$ cat src/rtl/uart_rx_fifo.sv
`timescale 1ns/1ps
// 8N1 oversampling UART receiver feeding a circular FIFO drained by a one-cycle read strobe.
// Good characters are pushed at the stop-bit sample; bad stop bits and full-FIFO drops pulse flags.
module uart_rx_fifo #(
  parameter int WIDTH        = 8,
  parameter int DIVISOR      = 434,
  parameter int SAMPLE_PHASE = 217,
  parameter int DEPTH        = 16,
  parameter int LEVEL        = 2
) (
  input  logic             clk,
  input  logic             i_reset,
  input  logic             i_rx_enable,
  input  logic             i_rx,
  input  logic             i_r_en,
  output logic [WIDTH-1:0] o_r_data,
  output logic             o_r_valid,
  output logic             o_full,
  output logic             o_afull,
  output logic             o_empty,
  output logic             o_aempty,
  output logic             o_frame_err,
  output logic             o_overflow,
  output logic             o_busy
);

  localparam int CW = $clog2(DIVISOR);
  localparam int IW = (WIDTH > 1) ? $clog2(WIDTH) : 1;
  localparam int AW = $clog2(DEPTH);
  localparam int NW = AW + 1;

  typedef enum logic [1:0] {IDLE, START, DATA, STOP} state_t;

  state_t           state_q, state_d;
  logic [CW-1:0]    cnt_q, cnt_d;
  logic [IW-1:0]    idx_q, idx_d;
  logic [WIDTH-1:0] sr_q, sr_d;
  logic             rx_meta_q, rx_s_q;
  logic             at_sample, at_end, stop_eval;
  logic             push, pop, fe_d, ov_d, full_now, empty_now;
  logic [WIDTH-1:0] mem_q [DEPTH];
  logic [AW-1:0]    wptr_q, rptr_q;
  logic [NW-1:0]    count_q, count_d;

  always_ff @(posedge clk) begin
    if (i_reset) begin
      rx_meta_q <= 1'b1;
      rx_s_q    <= 1'b1;
    end else begin
      rx_meta_q <= i_rx;
      rx_s_q    <= rx_meta_q;
    end
  end

  assign at_sample = (cnt_q == CW'(SAMPLE_PHASE));
  assign at_end    = (cnt_q == CW'(DIVISOR - 1));
  assign full_now  = (count_q == NW'(DEPTH));
  assign empty_now = (count_q == '0);

  always_comb begin
    state_d   = state_q;
    cnt_d     = at_end ? '0 : cnt_q + CW'(1);
    idx_d     = idx_q;
    sr_d      = sr_q;
    stop_eval = 1'b0;
    case (state_q)
      IDLE: begin
        cnt_d = '0;
        if (!rx_s_q) state_d = START;
      end
      START: begin
        if (at_sample && rx_s_q) begin
          state_d = IDLE;
        end else if (at_end) begin
          state_d = DATA;
          idx_d   = '0;
        end
      end
      DATA: begin
        if (at_sample) sr_d = {rx_s_q, sr_q[WIDTH-1:1]};
        if (at_end) begin
          if (idx_q == IW'(WIDTH - 1)) state_d = STOP;
          else                         idx_d   = idx_q + IW'(1);
        end
      end
      STOP: begin
        // Leave on the sample edge so a back-to-back start bit is caught early.
        if (at_sample) begin
          stop_eval = 1'b1;
          state_d   = IDLE;
        end
      end
      default: state_d = IDLE;
    endcase
    if (!i_rx_enable) begin
      state_d   = IDLE;
      stop_eval = 1'b0;
    end
  end

  assign push = stop_eval &&  rx_s_q && !full_now;
  assign ov_d = stop_eval &&  rx_s_q &&  full_now;
  assign fe_d = stop_eval && !rx_s_q;
  assign pop  = i_r_en && !empty_now;

  always_comb begin
    count_d = count_q;
    case ({push, pop})
      2'b10:   count_d = count_q + NW'(1);
      2'b01:   count_d = count_q - NW'(1);
      default: count_d = count_q;
    endcase
  end

  always_ff @(posedge clk) begin
    if (i_reset) begin
      state_q     <= IDLE;
      cnt_q       <= '0;
      idx_q       <= '0;
      wptr_q      <= '0;
      rptr_q      <= '0;
      count_q     <= '0;
      o_r_data    <= '0;
      o_r_valid   <= 1'b0;
      o_full      <= 1'b0;
      o_afull     <= 1'b0;
      o_empty     <= 1'b1;
      o_aempty    <= 1'b1;
      o_frame_err <= 1'b0;
      o_overflow  <= 1'b0;
    end else begin
      state_q     <= state_d;
      cnt_q       <= cnt_d;
      idx_q       <= idx_d;
      count_q     <= count_d;
      o_r_valid   <= pop;
      o_frame_err <= fe_d;
      o_overflow  <= ov_d;
      o_full      <= (count_d == NW'(DEPTH));
      o_afull     <= (count_d >= NW'(DEPTH - LEVEL));
      o_empty     <= (count_d == '0);
      o_aempty    <= (count_d <= NW'(LEVEL));
      if (push) wptr_q <= wptr_q + AW'(1);
      if (pop) begin
        rptr_q   <= rptr_q + AW'(1);
        o_r_data <= mem_q[rptr_q];
      end
    end
  end

  always_ff @(posedge clk) begin
    sr_q <= sr_d;
    if (push) mem_q[wptr_q] <= sr_d;
  end

  assign o_busy = (state_q != IDLE);

endmodule

$ cat config.mk
export PLATFORM = asap7
export DESIGN_NAME = uart_rx_fifo
export DESIGN_NICKNAME = d
export VERILOG_FILES = /design/src/rtl/uart_rx_fifo.sv
export SDC_FILE = /design/constraint.sdc
export NUM_CORES = 1
export LEC_CHECK = 0
export BUFFER_PORTS_ARGS = -buffer_cell BUFx4_ASAP7_75t_R
export CORE_ASPECT_RATIO = 1.5
export CORE_UTILIZATION = 60
export CORNER = TC
export DETAILED_ROUTE_END_ITERATION = 10
export PLACE_DENSITY = 0.81
export SETUP_SLACK_MARGIN = 15.0
export SLEW_MARGIN = 20
export SYNTH_ARGS = -nofsm -noshare
export SYNTH_HDL_FRONTEND = slang
export SYNTH_SLANG_ARGS = --single-unit
$ cat constraint.sdc
# times in ps, capacitances in fF
create_clock -name clk -period 610 [get_ports clk]
set_input_delay 122 -clock clk [delete_from_list [all_inputs] [get_ports clk]]
set_output_delay 122 -clock clk [all_outputs]
set_load 1 [all_outputs]
==> impl_metrics.env, run 1 <==
export IMPL_grt_start_max_net_pins=59
export IMPL_min_delay_path_class="reg -> reg"
export IMPL_reg2reg_slack_ps=117
export IMPL_ant_nets=0
export IMPL_setup_tns_ps=0
export IMPL_r2r_end="o_aempty"
export IMPL_path_max_fanout=7
export IMPL_row_count=65
export IMPL_synth_top_cell_by_area="DFFHQNx1"
export IMPL_nNetsFinal=965
export IMPL_p_clk_share_pct=32.1
export IMPL_dr_pass1_iters=6
export IMPL_cp_data_required_time_ps=681
export IMPL_min_period_ps=493
export IMPL_place_detailed_hpwl_um=1420
export IMPL_final_hold_viol_count=0
export IMPL_netlist_area_sq_um=125
export IMPL_hold_path_depth=1
export IMPL_syn_inst=990
export IMPL_clock_sinks=180
export IMPL_cts_root_buffer="BUFx4"
export IMPL_syn_nets=997
export IMPL_synth_ff_type="DFFHQNx1"
export IMPL_cts_reportedPaths_clkPinSlew_ps=16
export IMPL_drc=0
export IMPL_cap_violations=0
export IMPL_drt_m2_wl_um=795
export IMPL_max_freq_mhz=2030
export IMPL_grt_setup_unrepaired="false"
export IMPL_power_density_nw_per_um2=7760
export IMPL_grt_overflow_total=0
export IMPL_drtIter0Drc=154
export IMPL_comb_power_share_pct=27.5
export IMPL_ioPinCount=21
export IMPL_drt_total_wl_um=2170
export IMPL_die_x_um=13.8
export IMPL_cts_tree="built"
export IMPL_gp_congestion=0.566
export IMPL_ys_seq_area_share_pct=41.9
export IMPL_htree_levels=4
export IMPL_ir_drop_mv=2.63
export IMPL_clk_path_buf_depth=2
export IMPL_numPortBuffers=20
export IMPL_die_area_sq_um=272
export IMPL_ff2ff_path_depth=14
export IMPL_synthTopCellsByArea="DFFHQNx1, NAND2x1, OA21x2"
export IMPL_cellLeakagePower_nw=108
export IMPL_cts_resized=0
export IMPL_cts_hold_buf=0
export IMPL_synth_seq_cells=180
export IMPL_n_antenna_cell=0
export IMPL_start_kind="flip-flop"
export IMPL_worstReg2RegStart="count_q[3]"
export IMPL_areaGrowthSynthToFinish_pct=4.29
export IMPL_wl_per_cell_um=1.97
export IMPL_final_util_pct=63.3
export IMPL_grt_pass1_vias=6940
export IMPL_p_int_w=0.000732
export IMPL_final_common_cell="NAND2x1"
export IMPL_initial_core_util_pct=60.7
export IMPL_final_cell_mix="NAND2x1, DFFHQNx1, OA21x2"
export IMPL_critPathKind="reg -> reg"
export IMPL_core_sq_um=207
export IMPL_syn_area_per_cell_sq_um=0.127
export IMPL_grt_pass1_wl_um=3440
export IMPL_grt_usage_pct=9.93
export IMPL_fp_dieH_um=19.7
export IMPL_skew_ps=5.88
export IMPL_p_switching_w=0.000283
export IMPL_clock_latency_ps=87
export IMPL_ys_types=32
export IMPL_cp_end_kind="flip-flop"
export IMPL_pwr_share_seq_pct=40.4
export IMPL_setup_viol=0
export IMPL_ys_async_sr_fraction_pct=0
export IMPL_min_period_over_period_pct=80.9
export IMPL_cts_setup_buffers=0
export IMPL_routed_via_density=7.21
export IMPL_wl_m4_um=131
export IMPL_synth_top_cell_area_share_pct=41.9
export IMPL_yosysWarnings=1
export IMPL_min_from="rx_meta_q"
export IMPL_vias=7942
export IMPL_drv_slew=0
export IMPL_worstHoldEndpoint="rx_s_q"
export IMPL_dr_wl_m3_um=1210
export IMPL_outcome="finished clean"
export IMPL_tightestPinTransition_ps=224
export IMPL_slew_limit_headroom_pct=29.9
export IMPL_cts_inserted_buffers=17
export IMPL_drive_gt1_share_pct=32.4
export IMPL_cp_arrival_ps=564
export IMPL_switching_share_pct=27.9
## logic make-up after synthesis
logic type / count (synthesis) / synth area share (%)
adders and majority gates: 2 / 0.326
xor gates and xnor gates: 10 / 1.28
AOI/OAI and AO/OA: 236 / 20.3
and+or+nand+nor: 374 / 26.6
DFF: 180 / 41.9
buffers and inverters: 188 / 9.63
## how the worst max path moves through the flow
| stage | from | endpoint | slack [ps] | depth (start not counted) |
|---|---|---|---|---|
| after floorplan | i_rx_enable | o_aempty | 73 | 15 |
| after global placement | i_rx_enable | o_aempty | 65 | 15 |
| after detailed placement | i_rx_enable | o_aempty | 60 | 15 |
| after CTS | count_q[3] | o_aempty | 116 | 14 |
| after global routing | count_q[3] | o_aempty | 100 | 14 |
| final | count_q[3] | o_aempty | 117 | 14 |
## worst max-delay path, stage by stage (launching register included)
cell	delay, ps
DFFHQNx1	74
AND4x2	40
AND2x2	27
OR4x2	48
AND2x2	28
FAx1	32
INVx1	21
FAx1	38
INVx1	19
AND2x2	23
AO221x1	28
AO21x1	25
NAND2x1	19
AO21x1	23
AND4x1	30
## registers in the layout, indices dropped and copies added (netlist names), 2 cells and up
signal / cells
cnt_q: 9
count_q: 5
idx_q: 3
mem_q: 128
o_r_data: 8
rptr_q: 4
sr_q: 8
state_q: 2
wptr_q: 4
## cell usage after synthesis (5+ instances only)
cell type / n
INVx1: 110
DFFHQNx1: 180
NOR2x1: 6
NAND2x1: 213
XNOR2x2: 9
BUFx4f: 5
AND3x1: 41
AOI21x1: 9
AND4x1: 8
OR3x1: 55
BUFx3: 17
BUFx2: 45
OA21x2: 133
AND2x2: 19
OAI21x1: 5
BUFx6f: 7
OA211x2: 78
OR4x1: 14
AO21x1: 8
OR2x2: 10
## cell type report
class                           count  area (sq um)
Clock buffer                       30          5.96
Clock inverter                      2         0.146
Fill cell                        1029          75.9
Inverter                          110          4.81
Multi-Input combinational cell    622          60.8
Sequential cell                   180          52.5
Tap cell                          130          3.79
Timing Repair Buffer               27          2.71
## routing by layer
| metal | GRT usage (%) | vias to the layer above | share of wire, % |
|---|---|---|---|
| M7 | 0 | - | 0 |
| M4 | 2.06 | 29 | 6.0 |
| M2 | 20.8 | 4381 | 37 |
| M1 | - | 3199 | - |
| M5 | 2.22 | 0 | 1.3 |
| M3 | 22.7 | 333 | 56 |
| M6 | 0 | 0 | 0 |
## power by group through the flow
| stage | clock [W] | sequential (W) | combinational (W) |
|---|---|---|---|
| after global placement | 0 | 0.000420 | 0.000275 |
| after detailed placement | 0 | 0.000420 | 0.000277 |
| after CTS | 0.000327 | 0.000410 | 0.000278 |
| final | 0.000326 | 0.000410 | 0.000279 |
| after global routing | 0.000337 | 0.000411 | 0.000291 |
| after floorplan | 0 | 0.000408 | 0.000252 |
## stage by stage
step,instance area (sq um),total power [W],setup WS [ps],instances,hold WS [ps]
floorplan,125,0.000660,72.5,990,45.7
global placement,125,0.000694,65.5,1069,47.3
detailed placement,125,0.000697,59.7,1069,47.5
CTS,131,0.00101,116,1101,47.5
global route,131,0.00104,99.7,1101,50.6
finish,131,0.00101,117,1101,47.3
Power figures use the tool's default switching activity.
==> run 2, diff against run 1 <==
Settings changed: CORE_UTILIZATION 60 to 56, PLACE_DENSITY 0.81 to 0.8.
Clock period 610 ps to 440 ps, I/O delays scaled along.
==> impl_metrics.env, run 2 (same netlist as run 1, synthesis figures left out) <==
export IMPL_place_ws_ps=-54.2
export IMPL_final_common_cell="NAND2x1"
export IMPL_reg2reg_slack_ps=-9
export IMPL_numPortBuffers=20
export IMPL_die_x_um=14.2
export IMPL_cts_inserted_buffers=17
export IMPL_drive_gt1_share_pct=35.9
export IMPL_max_freq_mhz=2230
export IMPL_min_period_ps=449
export IMPL_initial_core_util_pct=57.0
export IMPL_drc=0
export IMPL_skew_ps=8.43
export IMPL_worstHoldEndpoint="rx_meta_q"
export IMPL_row_count=67
export IMPL_wl_m4_um=157
export IMPL_ir_drop_mv=4.25
export IMPL_cts_tree="built"
export IMPL_final_util_pct=61.3
export IMPL_fp_dieH_um=20.3
export IMPL_place_detailed_hpwl_um=1530
export IMPL_fillers=1110
export IMPL_path_max_fanout=3
export IMPL_whs_ps=29.5
export IMPL_drt_m2_wl_um=793
export IMPL_n_antenna_cell=0
export IMPL_min_delay_path_class="in -> reg"
export IMPL_clock_sinks=180
export IMPL_power_density_nw_per_um2=10400
export IMPL_dr_wl_m3_um=1240
export IMPL_ant_nets=0
export IMPL_grt_setup_unrepaired="true"
export IMPL_cpLargestDelayFamily="simple AND/OR/NAND/NOR gates"
export IMPL_ff2ff_path_depth=15
export IMPL_vias=8137
export IMPL_top_register="mem_q"
export IMPL_ioPinCount=21
export IMPL_largestRegisters="mem_q: 128 flops, cnt_q: 9 flops"
export IMPL_r2r_end="o_empty"
export IMPL_layoutNonFillerInstCount=1154
export IMPL_placed_cells=1121
export IMPL_grt_start_max_net_pins=64
export IMPL_min_period_over_period_pct=102
export IMPL_clk_path_buf_depth=2
export IMPL_drv_slew=0
export IMPL_setup_viol=3
export IMPL_outcome="finished, violations left"
export IMPL_cp_arrival_ps=527
export IMPL_critPathKind="reg -> reg"
export IMPL_cts_root_buffer="BUFx4"
export IMPL_min_from="i_rx"
export IMPL_grt_pass1_wl_um=3540
export IMPL_dr_pass1_iters=5
export IMPL_tightestPinTransition_ps=148
export IMPL_cap_violations=0
export IMPL_slowest_stage="DFFHQNx1"
export IMPL_core_sq_um=220
export IMPL_drt_total_wl_um=2240
export IMPL_grt_overflow_total=0
export IMPL_grt_pass1_vias=7322
export IMPL_cp_end_kind="flip-flop"
export IMPL_cp_data_required_time_ps=518
export IMPL_grt_usage_pct=9.71
export IMPL_path_buf_inv=3
export IMPL_cellLeakagePower_nw=117
export IMPL_slew_limit_headroom_pct=53.6
export IMPL_largest_reg_flops=128
export IMPL_wl_per_cell_um=1.94
export IMPL_nNetsFinal=1015
export IMPL_layout_setup_ws_ps=-8.81
export IMPL_hold_path_depth=2
export IMPL_violations="negative setup slack"
export IMPL_slowest_delay_ps=54
export IMPL_total_power_w=0.00140
export IMPL_routed_via_density=7.05
export IMPL_die_area_sq_um=289
export IMPL_path_cells="INVx1 > OR4x1 > OR4x2 > AND2x4 > FAx1 > INVx1 > FAx1 > BUFx3 > NAND2x1 > AO21x1 > AND2x2 > OAI21x1 > NAND2x1 > AO21x1 > OA211x2"
export IMPL_areaGrowthSynthToFinish_pct=7.56
export IMPL_gp_congestion=0.594
export IMPL_critPathLaunch="cnt_q[5]"
export IMPL_clock_latency_ps=88
export IMPL_worstReg2RegStart="cnt_q[5]"
export IMPL_cts_hold_buf=0
export IMPL_final_cell_mix="NAND2x1, DFFHQNx1, OA21x2"
export IMPL_htree_levels=4
export IMPL_cts_reportedPaths_clkPinSlew_ps=18
export IMPL_drtIter0Drc=196
export IMPL_final_hold_viol_count=0
export IMPL_start_kind="flip-flop"
==> run 2: worst max path at each step <==
stage                to  depth (start not counted)
5_1_grt         o_empty                         15
3_3_place_gp   o_aempty                         15
6_report        o_empty                         15
3_5_place_dp   o_aempty                         15
2_1_floorplan  o_aempty                         15
4_1_cts         o_empty                         15
==> run 2: report_power, final <==
| group | internal (W) | switching (W) | leakage [nW] |
|---|---|---|---|
| logic | 0.000237 | 0.000200 | 67.9 |
| clock network | 0.000237 | 0.000175 | 7.82 |
| registers | 0.000527 | 0.0000282 | 41.0 |
==> run 2: area by class of cell <==
cell class | instances | area, sq um | share of cell area [%]
multi-input cells | 622 | 60.8 | 45.1
flip-flops and latches | 180 | 52.5 | 39.0
repair buffers | 77 | 7.26 | 5.39
clock buffers | 26 | 5.02 | 3.72
inverters | 110 | 4.88 | 3.62
well taps | 134 | 3.91 | 2.90
clock inverters | 5 | 0.394 | 0.292
==> run 2: repair_timing <==
item / CTS / global route
setup buffers: 1 / 2
pin swaps: 11 / 6
cloned: 0 / 0
gates resized for setup: 1 / 1
endpoints found under the setup margin: 4 / 4
==> run 2: metrics by stage <==
stage	instance area (sq um)	TNS (ps)
after floorplan	126	-153
after global placement	129	-186
after detailed placement	129	-207
after CTS	135	-17.7
after global routing	135	-54.0
final	135	-19.0
==> run 2: routing by layer <==
| layer | up-vias | track usage (%) | part of all wire, % |
|---|---|---|---|
| M1 | 3298 | - | - |
| M4 | 31 | 2.36 | 7.0 |
| M2 | 4495 | 20.1 | 35 |
| M6 | 0 | 0 | 0 |
| M7 | - | 0 | 0 |
| M5 | 0 | 2.44 | 1.9 |
| M3 | 313 | 21.8 | 55 |
==> run 3, diff against run 2 <==
Settings changed: SETUP_SLACK_MARGIN 15.0 to 5.0.
==> impl_metrics.env, run 3 (same netlist as run 1, synthesis figures left out) <==
export IMPL_wl_per_cell_um=1.96
export IMPL_slowest_stage="DFFHQNx1"
export IMPL_slowest_delay_ps=55
export IMPL_largestRegisters="mem_q: 128 flops, cnt_q: 9 flops"
export IMPL_grt_start_max_net_pins=67
export IMPL_htree_levels=4
export IMPL_whs_ps=33.2
export IMPL_clock_sinks=180
export IMPL_gp_congestion=0.596
export IMPL_violations="negative setup slack"
export IMPL_place_ws_ps=-57.9
export IMPL_grt_usage_pct=9.86
export IMPL_fp_dieH_um=20.3
export IMPL_final_util_pct=61.5
export IMPL_die_x_um=14.2
export IMPL_vias=8180
export IMPL_drt_total_wl_um=2260
export IMPL_drt_m2_wl_um=792
export IMPL_dr_pass1_iters=6
export IMPL_ir_drop_mv=4.12
export IMPL_cts_inserted_buffers=17
export IMPL_p_clk_share_pct=30.5
export IMPL_switching_share_pct=28.9
export IMPL_cp_end_kind="flip-flop"
export IMPL_wl_m4_um=165
export IMPL_grt_overflow_total=0
export IMPL_die_area_sq_um=289
export IMPL_drtIter0Drc=255
export IMPL_skew_ps=5.85
export IMPL_top_register="mem_q"
export IMPL_critPathKind="reg -> reg"
export IMPL_grt_pass1_vias=7450
export IMPL_grt_setup_unrepaired="true"
export IMPL_cpLargestDelayFamily="simple AND/OR/NAND/NOR gates"
export IMPL_layout_setup_ws_ps=-4.19
export IMPL_drv_slew=0
export IMPL_comb_power_share_pct=30.5
export IMPL_drive_gt1_share_pct=36.0
export IMPL_largest_reg_flops=128
export IMPL_place_detailed_hpwl_um=1520
export IMPL_path_buf_inv=3
export IMPL_min_delay_path_class="in -> reg"
export IMPL_core_sq_um=220
export IMPL_n_antenna_cell=0
export IMPL_ant_nets=0
export IMPL_path_max_fanout=2
export IMPL_min_period_ps=444
export IMPL_cp_arrival_ps=523
export IMPL_path_cells="INVx1 > OR4x1 > OR4x2 > AND2x4 > FAx1 > INVx1 > FAx1 > BUFx3 > NAND2x2 > AO21x1 > AND2x2 > OAI21x1 > NAND2x1 > AO21x1 > OA211x2"
export IMPL_final_hold_viol_count=0
export IMPL_nNetsFinal=1015
export IMPL_start_kind="flip-flop"
export IMPL_cellLeakagePower_nw=117
export IMPL_dr_wl_m3_um=1250
export IMPL_clk_path_buf_depth=2
export IMPL_cts_reportedPaths_clkPinSlew_ps=16
export IMPL_outcome="finished, violations left"
export IMPL_grt_pass1_wl_um=3600
export IMPL_setup_viol=4
export IMPL_min_period_over_period_pct=101
export IMPL_clock_latency_ps=87
export IMPL_row_count=67
export IMPL_p_int_w=0.00101
export IMPL_final_cell_mix="NAND2x1, DFFHQNx1, OA21x2"
export IMPL_routed_via_density=7.08
export IMPL_power_density_nw_per_um2=10500
export IMPL_ioPinCount=21
export IMPL_p_switching_w=0.000410
export IMPL_tightestPinTransition_ps=152
export IMPL_initial_core_util_pct=57.0
export IMPL_cp_data_required_time_ps=519
export IMPL_cap_violations=0
export IMPL_pwr_share_seq_pct=39.0
export IMPL_slew_limit_headroom_pct=52.5
export IMPL_drc=0
export IMPL_cts_root_buffer="BUFx4"
export IMPL_cts_tree="built"
export IMPL_final_common_cell="NAND2x1"
export IMPL_numPortBuffers=20
export IMPL_areaGrowthSynthToFinish_pct=7.88
export IMPL_max_freq_mhz=2250
[run 3: changes by cell type in the layout (fill, tap and decap cells not counted), sizes merged]
| cell | delta |
|---|---|
| INV | +3 |
| BUF | -2 |
[run 3: what timing repair did]
item                                    4_1_cts  5_1_grt
gates resized for setup                       2        0
endpoints found under the setup margin        3        4
setup buffers                                 4        0
endpoints found under the hold margin         0        0
hold buffers                                  0        0
pin swaps                                     7        1
[run 3: path summary, 6_finish.rpt]
kind / start / to / slack, ps / cells after the start
setup / recovery: cnt_q[5] / o_empty / -4 / 15
hold / removal: i_rx / rx_meta_q / 33 / 2
setup reg to reg: cnt_q[5] / o_empty / -4 / 15
hold reg to reg: rx_meta_q / rx_s_q / 47 / 1
[run 3: worst register-to-register path, delay by kind of cell (launching register included)]
kind	cells	stage delay [ps]
compound gates	4	98
fa+ha+maj	2	58
buf+inv	3	64
flops	1	55
simple gates	6	164
[run 3: per-layer routing]
| layer | part of all wire, % | track usage [%] |
|---|---|---|
| M3 | 55 | 22.3 |
| M5 | 2.4 | 2.95 |
| M6 | 0 | 0 |
| M4 | 7.3 | 1.85 |
| M2 | 35 | 20.4 |
| M7 | 0 | 0 |
[run 3: cell type report]
cell class | count | area (sq um)
multi-input combinational | 622 | 60.9
tap | 134 | 3.91
fill | 1128 | 84.6
clock inverter | 8 | 0.656
clock buffer | 24 | 5.09
sequential | 180 | 52.5
inverter | 110 | 4.88
timing repair buffer | 77 | 7.26
[run 3: power groups by stage]
stage / registers, W / clock network (W) / logic, W
floorplan: 0.000565 / 0 / 0.000350
global placement: 0.000569 / 0 / 0.000416
detailed placement: 0.000570 / 0 / 0.000421
CTS: 0.000555 / 0.000436 / 0.000430
global route: 0.000556 / 0.000449 / 0.000449
finish: 0.000554 / 0.000433 / 0.000432
[run 3: stage by stage]
step                      setup TNS (ps)  total power (W)  std cells  instance area (sq um)
after floorplan                     -153         0.000915        990                    126
after global placement              -176         0.000986       1119                    129
after detailed placement            -205         0.000990       1119                    129
after CTS                          -10.5          0.00142       1155                    135
after global routing               -47.1          0.00145       1155                    135
final                              -8.98          0.00142       1155                    135
